==> src/rtl/mult_booth_n.sv <==
// Sequential radix-2 Booth multiplier, N-bit operands, 2N-bit product.
// Signed or unsigned per request, with a start/done handshake.
module mult_booth_n #(
  parameter int N = 4
) (
  input  logic           clk,
  input  logic           reset,
  input  logic           start,
  input  logic           tc,
  input  logic [N-1:0]   multiplicand,
  input  logic [N-1:0]   multiplier,
  output logic           ready,
  output logic           busy,
  output logic           done,
  output logic [2*N-1:0] product
);

  localparam int W  = N + 1;
  localparam int CW = $clog2(W + 1);

  typedef enum logic [1:0] {
    IDLE,
    CALC,
    FIN
  } state_t;

  state_t state, state_n;

  logic [W:0]    a;
  logic [W-1:0]  m;
  logic [W-1:0]  q;
  logic          qm1;
  logic [CW-1:0] count;

  logic [W:0]   m_x;
  logic [W:0]   sum;
  logic [W:0]   a_n;
  logic [W-1:0] q_n;
  logic         last;

  // Guard bit on A keeps A +/- M exact before the shift.
  always_comb begin
    m_x = {m[W-1], m};
    sum = a;
    unique case ({q[0], qm1})
      2'b01:   sum = a + m_x;
      2'b10:   sum = a + ~m_x + (W+1)'(1);
      default: sum = a;
    endcase
    a_n  = {sum[W], sum[W:1]};
    q_n  = {sum[0], q[W-1:1]};
    last = (count == CW'(1));
  end

  always_ff @(posedge clk or posedge reset) begin
    if (reset) begin
      state <= IDLE;
    end else begin
      state <= state_n;
    end
  end

  always_comb begin
    state_n = state;
    ready   = 1'b0;
    busy    = 1'b0;
    done    = 1'b0;
    unique case (state)
      IDLE: begin
        ready = 1'b1;
        if (start) state_n = CALC;
      end
      CALC: begin
        busy = 1'b1;
        if (last) state_n = FIN;
      end
      FIN: begin
        busy    = 1'b1;
        done    = 1'b1;
        state_n = IDLE;
      end
      default: state_n = IDLE;
    endcase
  end

  always_ff @(posedge clk or posedge reset) begin
    if (reset) begin
      a       <= '0;
      m       <= '0;
      q       <= '0;
      qm1     <= 1'b0;
      count   <= '0;
      product <= '0;
    end else begin
      unique case (state)
        IDLE: begin
          if (start) begin
            m     <= {tc & multiplicand[N-1], multiplicand};
            q     <= {tc & multiplier[N-1], multiplier};
            a     <= '0;
            qm1   <= 1'b0;
            count <= CW'(W);
          end
        end
        CALC: begin
          a     <= a_n;
          q     <= q_n;
          qm1   <= q[0];
          count <= count - CW'(1);
          if (last) product <= {a_n[N-2:0], q_n};
        end
        default: begin
        end
      endcase
    end
  end

endmodule

==> config.mk <==
export PLATFORM = ihp-sg13g2
export DESIGN_NAME = mult_booth_n
export DESIGN_NICKNAME = d
export VERILOG_FILES = /design/src/rtl/mult_booth_n.sv
export SDC_FILE = /design/constraint.sdc
export NUM_CORES = 1
export LEC_CHECK = 0
export ABC_AREA = 1
export ABC_CLOCK_PERIOD_IN_PS = 1150
export BUFFER_PORTS_ARGS = -buffer_cell sg13g2_buf_1
export CORE_MARGIN = 17
export CORE_UTILIZATION = 45
export DETAILED_ROUTE_END_ITERATION = 8
export GPL_ROUTABILITY_DRIVEN = 0
export GPL_TIMING_DRIVEN = 0
export PLACE_DENSITY_LB_ADDON = 0.12
export SLEW_MARGIN = 5
export SYNTH_ARGS = -nofsm -noshare
export SYNTH_HDL_FRONTEND = slang
export SYNTH_SLANG_ARGS = --single-unit
export TNS_END_PERCENT = 1
==> constraint.sdc <==
create_clock -name clk -period 1.15 [get_ports clk]
set_input_delay 0.23 -clock clk [delete_from_list [all_inputs] [get_ports clk]]
set_output_delay 0.23 -clock clk [all_outputs]
set_load 0.005 [all_outputs]
== After elaboration in Yosys (flattened, before gate mapping) ==
Cells that the tools add are included.

* Flip-flop bits (word level): 30
* Input port bits: 12
* Output and inout bits: 11
* Logic and storage cells: 43

* Add/subtract/negate cells: 4
* Equal/unequal tests: 7
* Mux-type cells: 15
* Bitwise operators: 3
* Reduce and logical (&&, ||, !) cells: 7

{| class="wikitable"
|+ Operators by type and width
! cell !! count
|-
| $pmux 6 s2 || 2
|-
| $add 6x6->6 || 2
|-
| $pmux 5 s2 || 1
|-
| $reduce_and 2->1 || 4
|-
| $add 6x1->6 const B || 1
|-
| $mux 6 || 1
|-
| $not 6->6 || 1
|-
| $pmux 3 s2 || 1
|-
| $mux 5 || 1
|-
| $eq 2x1->1 const B || 2
|-
| $eq 2x2->1 const B || 2
|-
| $mux 1 || 4
|-
| $mux 2 || 2
|-
| $ne 2x2->1 const B || 2
|-
| $pmux 2 s2 || 1
|-
| $eq 3x1->1 const B || 1
|-
| $mux 3 || 1
|-
| $sub 3x1->3 const B || 1
|-
| $and 1x1->1 || 2
|-
| $logic_not 2->1 || 1
|-
| $pmux 1 s2 || 1
|-
| $reduce_bool 2->1 || 1
|-
| $reduce_or 2->1 || 1
|}

== Longest topological paths before layout ==
Gate-level depths: netlist (run 1).

* Word-level depth: 5
* Depth in mapped cells: 14
* Depth with buffers taken out: 14

== Worst setup path after synthesis (run 1) ==
No wires, ideal clock.

* Kind: reg2reg
* From: register a[1]
* To: register a[3]
* Data arrival time: 0.900 ns
* Data required time: 1.033 ns
* Path slack: 0.133 ns
* Cell stages (with the launch flop): 14
* Path through: dfrbpq_1 xnor2_1 nand2_2 nand2_2 nand2_2 nand2_2 nand2_2 nand2_1 nand2_1 nand2_1 nand2_1 nand2_1 nand2_1 nand2_1

* Word-level cells in the longest chain between the ends: 4
* Elaborated cells between the ends (all ways): 5

{| class="wikitable"
|+ RTL lines
! element !! RTL line !! RTL
|-
| from (decl) || 29 || <nowiki>logic [W:0] a;</nowiki>
|-
| from (signal assigned) || 106 || <nowiki>a <= a_n;</nowiki>
|-
| $add 6x6->6 || 47 || <nowiki>2'b10: sum = a + ~m_x + (W+1)'(1);</nowiki>
|-
| $add 6x1->6 || 47 ||
|-
| $pmux 6 s2 (*) || 45 || <nowiki>unique case ({q[0], qm1})</nowiki>
|-
| $pmux 6 s2 (*) || 95 || <nowiki>unique case (state)</nowiki>
|}

Every way passes the cells marked *; elsewhere a longest branch is shown, timed or not.
A chain may end at the register's enable or synchronous reset.

== Final worst setup path (run 1) ==
Ends and elaborated chain as after synthesis.

==> summary.md, run 1 <==
| Metric | Value |
|---|---|
| Most used cell, CP | `nand2_2` |
| Leak | `178 nW` |
| Top-area cell type share of the netlist area | `50.8%` |
| FF+latch count, synth | `29` |
| Post-Syn Area | `0.00279 mm^2` |
| WL final | `5430 um` |
| Starting Density | `47.2%` |
| Leading area contributor after synthesis | `dfrbpq_1` |
| Well Taps | `0` |
| First-pass GRT wire length | `8520 um` |
| Initial DRC Count | `42` |
| Final min period | `1.12 ns` |
| Fin crit share | `97.7%` |
| Worst Hold Slack | `0.184 ns` |
| VDD IR max | `0.0187 V` |
| Antenna violations before repair | `0` |
| Vias per inst | `5.81` |
| Final setup fails | `0` |
| Vias | `1,400` |
| Slew Viols, Final | `0` |
| Largest net degree at the start of global routing | `9` |
| CTS tree | `built` |
| Max-capacitance violation count | `0` |
| Seq/Total Area, Yosys | `50.8%` |
| Final Hold Vio Count | `0` |
| Clk Tree Root Cell | `buf_4` |
| Worst min path class | `input pin to flop` |
| Tot GR Track Use | `6.27%` |
| Max frequency | `890 MHz` |
| Synth Instances | `189` |
| Layout Cells excl Fill | `241` |
| Clk buf depth | `2` |
| Vias in the first global route | `1,389` |
| Clk Latency, worst-skew pair | `0.22 ns` |
| Setup CP Type | `flop to flop` |
| Synth warn | `1` |
| Avg Synthesized Cell Area | `14.8 um^2` |
| Slew @ Worst Pin | `0.271 ns` |
| Most frequent cells in the layout | `39 x buf_1, 38 x nand2_1, 28 x inv_1, 25 x dfrbpq_1, 21 x o21ai_1` |
| Top cells by area, synth | `dfrbpq_1 51%, nand2_1 11%, o21ai_1 6.8%` |
| Finished Core Util | `55.5%` |
| Number of diodes | `0` |
| Most common cell after layout, fill and taps aside | `buf_1` |
| Worst path max stage delay | `0.21 ns` |
| CTS sink count | `29` |
| First-pass DRT Iterations | `4` |
| Num rows | `20` |
| RSZ-0062 raised after global routing | `true` |
| Worst-path clk slew | `0.04 ns` |
| Area grow syn2layout | `17.4%` |
| Core area | `0.00591 mm^2` |
| Die X | `113 um` |
| Filler instances | `345` |
| Worst Clk Skew | `0.00458 ns` |
| Share of layout cells above drive strength 1 | `15.4%` |
| # IOs | `23` |
| Port buffer count | `22` |
| Nets | `252` |
| Number of buffers inserted by hold repair at cts | `0` |
| Critical path's slowest cell | `dfrbpq_2` |
| Remaining design rule violation count | `0` |
| CP Capture Type | `flop` |
| Power Density | `1430 mW/mm^2` |
| Post-DP HPWL | `3990 um` |
| Remaining Overflow, GRT | `0` |
| Routed length per instance | `22.5 um` |
| Max-fanout violation count | `0` |
| Worst Path Required | `1.25 ns` |
| Mapped Nets | `201` |
| Crit-path cells | `xnor2_1 -> nand2_2 -> nand2_2 -> nand2_2 -> nand2_2 -> nand2_2 -> nand2_1 -> nand2_1 -> nand2_1 -> nand2_2 -> nand2_1 -> nand2_2 -> nand2_1` |
| Cells after DPL | `219` |
| Type of origin of the critical path | `flop` |
| Antenna Violating Nets Remaining | `0` |
| TritonCTS buffer count | `9` |
| Worst-path maximum fanout | `5` |
| Relative slew slack | `89.2%` |
| WP data arrival | `1.23 ns` |
| Status | `completed` |
| H-tree levels | `3` |
| Die Ht | `113 um` |
| Post-synth cell types | `20` |
| Die area | `0.0127 mm^2` |
## final timing paths
kind	from	to	slack, ns	cells past startpoint
hold / removal	multiplier[2]	q[2]$_DFFE_PP0P_	0.18	3
setup / recovery	a[1]$_DFFE_PP0P_	a[3]$_DFFE_PP0P_	0.03	13
max in group asynchronous	reset	product[2]$_DFFE_PP0P_	0.23	5
min in group asynchronous	reset	qm1$_DFFE_PP0P_	0.35	3
hold reg to reg	product[0]$_DFFE_PP0P_	product[0]$_DFFE_PP0P_	0.29	2
setup reg to reg	a[1]$_DFFE_PP0P_	a[3]$_DFFE_PP0P_	0.03	13
## worst max-delay path, delay by kind of cell (launching register included)
family,cells,cell delay [ns]
simple gates,12,0.64
flops,1,0.21
xor+xnor,1,0.16
## cell families (layout without fill, tap and decap cells)
| group | Yosys count | count (layout) | synth area share, % |
|---|---|---|---|
| mux | 5 | 5 | 3.25 |
| xor+xnor | 5 | 5 | 2.60 |
| buf+inv | 31 | 83 | 7.08 |
| compound gates | 35 | 35 | 11.8 |
| simple gates | 84 | 84 | 24.4 |
| flops | 29 | 29 | 50.8 |
## synth_stat cells, drive strengths merged
master	number
nand3b	1
nand2b	4
nand2	50
mux2	5
xor2	2
nor3	3
inv	29
o21ai	21
nand3	12
a21oi	8
a21o	1
dfrbpq	29
xnor2	3
buf	2
a22oi	5
nor2	14
## area by class of cell
type / count / area (um^2) / share of cell area (%)
Timing Repair Buffer: 40 / 292 / 8.90
Inverter: 29 / 169 / 5.14
Clock buffer: 9 / 131 / 3.98
Sequential cell: 29 / 1430 / 43.5
Multi-Input combinational cell: 129 / 1210 / 36.8
Buffer: 2 / 38.1 / 1.16
Clock inverter: 3 / 16.3 / 0.498
## where the power goes
| part | total, W | switching (W) | internal, W |
|---|---|---|---|
| combinational | 0.00190 | 0.00114 | 0.000768 |
| clock | 0.000536 | 0.000242 | 0.000293 |
| sequential | 0.00225 | 0.000201 | 0.00205 |
## registers in the layout, summed over array words and instances (netlist names)
| name | flops |
|---|---|
| q | 5 |
| count | 3 |
| qm1 | 1 |
| state | 2 |
| product | 8 |
| m | 5 |
| a | 5 |
## through the flow
step / total power (W) / cell area [um^2] / setup TNS, ns / worst slack [ns]
finish: 0.00469 / 3280 / 0 / 0.0261
global route: 0.00504 / 3280 / -0.182 / -0.0705
CTS: 0.00454 / 3170 / -0.0386 / -0.0265
detailed placement: 0.00398 / 3010 / -0.179 / -0.0396
global placement: 0.00387 / 2950 / -1.07 / -0.0439
floorplan: 0.00348 / 2790 / 0 / 0.133
## what timing repair did
item	4_1_cts	5_1_grt
resized for setup	3	14
setup buffers	0	10
endpoints found under the setup margin	6	16
pin swaps	0	6
## routing by layer
| metal | wire (um) | up-vias | track usage [%] |
|---|---|---|---|
| Metal4 | 176 | 4 | 0 |
| Metal1 | - | 735 | - |
| Metal5 | 8 | - | 0 |
| Metal2 | 2920 | 625 | 15.7 |
| Metal3 | 2320 | 36 | 10.1 |
(Power assumes the default switching activity.)
==> inputs of run 2 (changes only) <==
--- a/config.mk
+++ b/config.mk
@@ -5,7 +5,6 @@
 export SDC_FILE = /design/constraint.sdc
 export NUM_CORES = 1
 export LEC_CHECK = 0
-export ABC_AREA = 1
 export ABC_CLOCK_PERIOD_IN_PS = 1150
 export BUFFER_PORTS_ARGS = -buffer_cell sg13g2_buf_1
 export CORE_MARGIN = 17
==> summary.md, run 2 <==
| Metric | Value |
|---|---|
| PnR worst setup slack | `-0.0580 ns (-0.0841 ns)` |
| Number of diodes | `0 (unchanged)` |
| Vias in the first global route | `1,555 (+12%)` |
| Area grow syn2layout | `20.9%` |
| Cell area after placement | `0.00319 mm^2 (+5.8%)` |
| Avg Synthesized Cell Area | `15.7 um^2 (+6.3%)` |
| Vias | `1,586 (+13%)` |
| Clk buf depth | `2 (unchanged)` |
| Top-area cell type share of the netlist area | `48.1% (-2.7 points)` |
| Most frequent cells in the layout | `39 x buf_1, 30 x o21ai_1, 19 x dfrbpq_1, 17 x nor2_1` |
| Worst Clk Skew | `0.00656 ns (+0.00198 ns)` |
| Post-Syn Area | `0.00295 mm^2 (+5.7%)` |
| Final TNS setup | `-0.112 ns (-0.112 ns)` |
| Leading area contributor after synthesis | `dfrbpq_1` |
| Reg2reg setup slack | `-0.06 ns (-0.08 ns)` |
| Simple logic cell fraction of the synthesized area | `18.4% (-6.0 points)` |
| Main synth FF type | `dfrbpq_1` |
| Relative slew slack | `91.0% (+1.8 points)` |
| Hold path depth | `3 (unchanged)` |
| Clk Latency, worst-skew pair | `0.22 ns (about the same)` |
| Post-synthesis compound-gate area fraction | `20.4% (+8.6 points)` |
| Vias per inst | `6.53 (+12%)` |
| Post-synth cell types | `29 (+45%)` |
| Post-DP HPWL | `4330 um (+8.6%)` |
| Final setup fails | `4 (+4)` |
| Antenna violations before repair | `0 (unchanged)` |
| Max-capacitance violation count | `0 (unchanged)` |
| Well Taps | `0 (unchanged)` |
| Synth warn | `1 (unchanged)` |
| Final Hold Vio Count | `0 (unchanged)` |
| Share of layout cells above drive strength 1 | `16.5% (+1.1 points)` |
| Routed length per instance | `24.8 um (+10%)` |
| VDD IR max | `0.00927 V (-50%)` |
| WP data arrival | `1.30 ns (+0.07 ns)` |
| TritonCTS buffer count | `9 (unchanged)` |
| RSZ-0062 raised after global routing | `true` |
| Final min period | `1.21 ns (+0.0841 ns)` |
| Worst min path class | `input pin to flop` |
| Remaining Overflow, GRT | `0 (unchanged)` |
| Status | `finished with violations` |
| # IOs | `23 (unchanged)` |
| H-tree levels | `3 (unchanged)` |
| First-pass GRT wire length | `9670 um (+14%)` |
| FF-to-FF End | `a[2]$_DFFE_PP0P_` |
| Antenna Violating Nets Remaining | `0 (unchanged)` |
| Largest net degree at the start of global routing | `9 (unchanged)` |
| Starting Density | `48.5% (+1.2 points)` |
| Die Ht | `115 um (+2.0%)` |
| Die area | `0.0132 mm^2 (+4.0%)` |
| Most common cell after layout, fill and taps aside | `buf_1` |
| Top-count cell post-synth | `o21ai_1` |
| Num rows | `20 (unchanged)` |
| First-pass DRT Iterations | `4 (unchanged)` |
| Critical path's slowest cell | `dfrbpq_2` |
| Core area | `0.00610 mm^2 (+3.1%)` |
| Port buffer count | `22 (unchanged)` |
| Seq/Total Area, Yosys | `48.1% (-2.7 points)` |
| Worst-path clk slew | `0.04 ns (about the same)` |
| Worst r2r src | `m[0]$_DFFE_PP0P_` |
| Worst path max stage delay | `0.20 ns (about the same)` |
| Number of buffers inserted by hold repair at cts | `0 (unchanged)` |
| Clk Tree Root Cell | `buf_4` |
| Mux share of post-synthesis cell area | `6.14% (+2.9 points)` |
| Worst-path maximum fanout | `4 (-1)` |
| Hold Crit Endpoint | `m[1]$_DFFE_PP0P_` |
| Slew @ Worst Pin | `0.225 ns (-0.0457 ns)` |
| Setup CP Type | `flop to flop` |
| Fin crit share | `105% (+7.3 points)` |
| Synth cell count leaders | `30 x o21ai_1, 29 x dfrbpq_1, 17 x nor2_1` |
| Remaining design rule violation count | `0 (unchanged)` |
| Nets | `254 (+0.79%)` |
| Most used cell, CP | `o21ai_1` |
| Tot GR Track Use | `6.87% (+0.59 points)` |
| Initial DRC Count | `80 (+90%)` |
| CTS tree | `built` |
| Largest register FFs | `8 (unchanged)` |
| Leak | `178 nW (-0.23%)` |
| Die X | `115 um (+2.0%)` |
| CTS sink count | `29 (unchanged)` |
| Type of origin of the critical path | `flop` |
| Largest family of logic cells by synthesized area | `compound AO/OA/AOI/OAI gates` |
| Depth of the worst register-to-register path | `8 (-5)` |
| Worst Path Required | `1.24 ns (about the same)` |
| Crit-path cells | `nor2b_2 -> a221oi_1 -> buf_2 -> buf_1 -> o21ai_1 -> nand4_1 -> xnor2_1 -> o21ai_1` |
| Max-fanout violation count | `0 (unchanged)` |
| CP Capture Type | `flop` |
| Power Density | `1400 mW/mm^2 (-1.8%)` |
| WL final | `6030 um (+11%)` |
| Slew Viols, Final | `0 (unchanged)` |
| Post-route cell area | `0.00357 mm^2 (+8.8%)` |
| Synth Instances | `188 (-0.53%)` |
| Hold Crit Start | `multiplicand[1]` |
| Max frequency | `828 MHz (-7.0%)` |
| Filler instances | `336 (-2.6%)` |
| Largest Register | `product` |
| Mapped Nets | `200 (-0.50%)` |
| FF+latch count, synth | `29 (unchanged)` |
| Top cells by area, synth | `dfrbpq_1 48%, o21ai_1 9.2%, mux2_1 6.1%` |
| Failing checks | `negative setup slack` |
| Post-synthesis xor/xnor area fraction | `2.46% (-0.14 points)` |
-- run 2: cell type report --
class | count | area, um^2 | share of cell area (%)
Multi-Input combinational cell | 139 | 1440 | 40.4
Clock inverter | 3 | 16.3 | 0.457
Timing Repair Buffer | 44 | 403 | 11.3
Inverter | 14 | 78.0 | 2.18
Buffer | 5 | 61.7 | 1.73
Sequential cell | 29 | 1440 | 40.3
Clock buffer | 9 | 131 | 3.66
-- run 2: report_power, final --
group	switching [W]	internal (W)
sequential	0.000302	0.00208
combinational	0.00106	0.00102
clock	0.000257	0.000293
total	0.00162	0.00339
-- run 2: critical path, delay by kind of cell, from the launching register on --
| kind | cells | cell delay, ns |
|---|---|---|
| simple gates | 2 | 0.25 |
| buf+inv | 2 | 0.20 |
| xor+xnor | 1 | 0.16 |
| compound gates | 3 | 0.27 |
| flops | 1 | 0.20 |
-- run 2: stage by stage --
step | std cells | hold WS (ns) | utilization [%] | power [W] | setup slack (ns)
after floorplan | 188 | 0.283 | - | 0.00356 | 0.0374
after global placement | 210 | 0.291 | 51.1 | 0.00395 | -0.140
after detailed placement | 220 | 0.293 | 52.3 | 0.00407 | -0.186
after CTS | 242 | 0.154 | 57.1 | 0.00484 | -0.0530
after global routing | 243 | 0.148 | 58.6 | 0.00535 | -0.153
final | 243 | 0.160 | 58.6 | 0.00501 | -0.0580
-- run 2: logic make-up (layout without fill, tap and decap cells) --
logic type / Yosys count / after routing
AOI/OAI and AO/OA: 60 / 60
muxes: 10 / 10
xor gates and xnor gates: 5 / 5
and+or+nand+nor: 64 / 64
buffers and inverters: 20 / 75
DFF: 29 / 29
-- run 2: timing repair --
action                                  CTS  global route
pin swaps                                 7            10
hold endpoints to repair                  0             0
cloned                                    0             0
resized for setup                        21            13
setup buffers                            11             1
endpoints found under the setup margin   16            12
-- run 2: worst max-delay path by stage --
stage,start,endpoint,slack [ns],cells past startpoint
final,m[0]$_DFFE_PP0P_,a[2]$_DFFE_PP0P_,-0.06,8
after global routing,a[1]$_DFFE_PP0P_,a[2]$_DFFE_PP0P_,-0.15,6
after CTS,a[1]$_DFFE_PP0P_,a[2]$_DFFE_PP0P_,-0.05,6
after detailed placement,m[1]$_DFFE_PP0P_,a[2]$_DFFE_PP0P_,-0.19,6
after global placement,a[2]$_DFFE_PP0P_,a[2]$_DFFE_PP0P_,-0.14,6
after floorplan,m[1]$_DFFE_PP0P_,a[2]$_DFFE_PP0P_,0.04,6
-- run 2: metal layers --
layer / vias to the layer above / routed length, um / track usage [%] / part of all wire (%)
Metal4: 0 / 253 / 0 / 4.2
Metal1: 804 / - / - / -
Metal5: - / 0 / 0 / 0
Metal2: 720 / 3220 / 18.1 / 53
Metal3: 62 / 2560 / 10.3 / 42
==> inputs of run 3 (changes only) <==
--- a/config.mk
+++ b/config.mk
@@ -12,7 +12,7 @@
 export DETAILED_ROUTE_END_ITERATION = 8
 export GPL_ROUTABILITY_DRIVEN = 0
 export GPL_TIMING_DRIVEN = 0
-export PLACE_DENSITY_LB_ADDON = 0.12
+export PLACE_DENSITY = 0.66
 export SLEW_MARGIN = 5
 export SYNTH_ARGS = -nofsm -noshare
 export SYNTH_HDL_FRONTEND = slang
==> summary.md, run 3 (same netlist as run 2, synthesis figures left out) <==
| Metric | Value |
|---|---|
| Clk buf depth | `2 (unchanged)` |
| Relative slew slack | `90.5% (-0.50 points)` |
| Remaining Overflow, GRT | `0 (unchanged)` |
| Power Density | `1420 mW/mm^2 (+0.98%)` |
| Setup CP Type | `flop to flop` |
| Share of layout cells above drive strength 1 | `17.4% (+0.97 points)` |
| Reg2reg setup slack | `-0.04 ns (+0.02 ns)` |
| Leak | `177 nW (-0.40%)` |
| Starting Density | `48.5% (unchanged)` |
| Cells after DPL | `220 (unchanged)` |
| Worst-path maximum fanout | `4 (unchanged)` |
| Port buffer count | `22 (unchanged)` |
| Status | `finished with violations` |
| Final Hold Vio Count | `0 (unchanged)` |
| Wire length on Metal3 | `2520 um (-1.6%)` |
| Part of the power in combinational logic | `42.0% (+0.5 points)` |
| Max-fanout violation count | `0 (unchanged)` |
| Metal2 WL | `3300 um (+2.5%)` |
| CTS sink count | `29 (unchanged)` |
| Routed length per instance | `25.5 um (+2.7%)` |
| Fin crit share | `104% (-1.4 points)` |
| Num rows | `20 (unchanged)` |
| Worst Path Required | `1.24 ns (about the same)` |
| Worst min path class | `input pin to flop` |
| Type of origin of the critical path | `flop` |
| Clock share of power | `10.9% (about the same)` |
| Hold path depth | `3 (unchanged)` |
| Failing checks | `negative setup slack` |
| Die X | `115 um (unchanged)` |
| RSZ-0062 raised after global routing | `true` |
| Hold Crit Endpoint | `m[1]$_DFFE_PP0P_` |
| Final setup fails | `5 (+1)` |
| Largest net degree at the start of global routing | `9 (unchanged)` |
| Die area | `0.0132 mm^2 (unchanged)` |
| Number of diodes | `0 (unchanged)` |
| Depth of the worst register-to-register path | `8 (unchanged)` |
| H-tree levels | `3 (unchanged)` |
| Layout Cells excl Fill | `241 (-0.82%)` |
| CP Capture Type | `flop` |
| WP data arrival | `1.28 ns (-0.02 ns)` |
| Worst Clk Skew | `0.00575 ns (-0.000810 ns)` |
| Antenna violations before repair | `0 (unchanged)` |
| Worst-path clk slew | `0.04 ns (about the same)` |
| FF-to-FF End | `a[2]$_DFFE_PP0P_` |
| Slew Viols, Final | `0 (unchanged)` |
| Antenna Violating Nets Remaining | `0 (unchanged)` |
| Die Ht | `115 um (unchanged)` |
| Largest Register | `product` |
| Post-DP HPWL | `4440 um (+2.6%)` |
| WL final | `6150 um (+1.9%)` |
| First-pass GRT wire length | `9730 um (+0.60%)` |
| P_sw | `0.00163 W (+0.75%)` |
| Clk Tree Root Cell | `buf_4` |
| Initial DRC Count | `114 (+43%)` |
| Vias in the first global route | `1,559 (+0.26%)` |
| Slew @ Worst Pin | `0.238 ns (+0.0127 ns)` |
| TritonCTS buffer count | `9 (unchanged)` |
| Remaining design rule violation count | `0 (unchanged)` |
| Core area | `0.00610 mm^2 (unchanged)` |
| VDD IR max | `0.00846 V (-8.7%)` |
| Filler instances | `334 (-0.60%)` |
| Net Sw Frac | `32.3% (about the same)` |
| Most common cell after layout, fill and taps aside | `buf_1` |
| Vias | `1,559 (-1.7%)` |
| Area grow syn2layout | `20.6%` |
| # IOs | `23 (unchanged)` |
| CTS tree | `built` |
| Max-capacitance violation count | `0 (unchanged)` |
| DR WL Metal4 | `309 um (+22%)` |
| Most frequent cells in the layout | `34 x buf_1, 30 x o21ai_1, 19 x dfrbpq_1, 17 x nor2_1` |
| Hold Crit Start | `multiplicand[1]` |
| Final min period | `1.19 ns (-0.0165 ns)` |
| First-pass DRT Iterations | `4 (unchanged)` |
| Nets | `252 (-0.79%)` |
| Worst r2r src | `m[0]$_DFFE_PP0P_` |
| Clk Latency, worst-skew pair | `0.22 ns (about the same)` |
| PnR worst setup slack | `-0.0415 ns (+0.0165 ns)` |
| Vias per inst | `6.47 (-0.89%)` |
| Int Pwr | `0.00342 W (+0.71%)` |
| Well Taps | `0 (unchanged)` |
| Dpl ws | `-0.198 ns (-0.0118 ns)` |
| Max frequency | `839 MHz (+1.4%)` |
| Largest register FFs | `8 (unchanged)` |
| Sequential share of power | `47.1% (-0.4 points)` |
| Tot GR Track Use | `6.95% (+0.080 points)` |
run 3: timing repair:
item	4_1_cts	5_1_grt
pin swaps	4	8
endpoints found under the hold margin	0	0
hold buffers	0	0
setup buffers	8	2
setup endpoints to repair	19	16
resized for setup	25	10
run 3: stage by stage:
stage	hold WS [ns]	utilization [%]	total power, W	cell area [um^2]	TNS (ns)
finish	0.169	58.4	0.00505	3560	-0.129
global route	0.159	58.4	0.00538	3560	-0.719
CTS	0.157	57.0	0.00486	3470	-0.0660
detailed placement	0.293	52.3	0.00408	3190	-1.56
global placement	0.294	51.1	0.00397	3110	-1.59
floorplan	0.283	-	0.00356	2950	0
run 3: power by group through the flow:
stage                     clock, W  sequential, W  combinational, W
final                     0.000550        0.00238           0.00212
after global routing      0.000613        0.00242           0.00234
after CTS                 0.000568        0.00237           0.00192
after detailed placement         0        0.00236           0.00171
after global placement           0        0.00234           0.00163
after floorplan                  0        0.00228           0.00128
run 3: worst max-delay path, stage by stage (launching register included):
cell      delay, ns
dfrbpq_2       0.21
nor2b_2        0.12
a221oi_1       0.08
buf_2          0.12
buf_1          0.07
o21ai_1        0.08
nand4_1        0.12
xnor2_1        0.16
o21ai_1        0.09
run 3: worst max-delay path by stage:
stage                                 from                to  slack (ns)  depth (start not counted)
after floorplan           m[1]$_DFFE_PP0P_  a[2]$_DFFE_PP0P_        0.04                          6
after global placement    m[1]$_DFFE_PP0P_  a[2]$_DFFE_PP0P_       -0.17                          6
after detailed placement  m[1]$_DFFE_PP0P_  a[2]$_DFFE_PP0P_       -0.20                          6
after CTS                 m[1]$_DFFE_PP0P_  a[2]$_DFFE_PP0P_       -0.03                          8
after global routing      m[1]$_DFFE_PP0P_  a[3]$_DFFE_PP0P_       -0.12                          8
final                     m[0]$_DFFE_PP0P_  a[2]$_DFFE_PP0P_       -0.04                          8
run 3: metal layers:
metal	vias to the layer above	share of wire (%)	GRT usage (%)
Metal5	-	0.29	0
Metal4	2	5.0	0.806
Metal3	37	41	10.2
Metal2	724	54	17.8
Metal1	796	-	-
run 3: final cells by class:
type / count / area [um^2] / area share (%)
Sequential cell: 29 / 1440 / 40.4
Multi-Input combinational cell: 139 / 1440 / 40.3
Timing Repair Buffer: 42 / 397 / 11.2
Clock buffer: 9 / 131 / 3.67
Inverter: 14 / 78.0 / 2.19
Buffer: 5 / 63.5 / 1.78
Clock inverter: 3 / 16.3 / 0.458
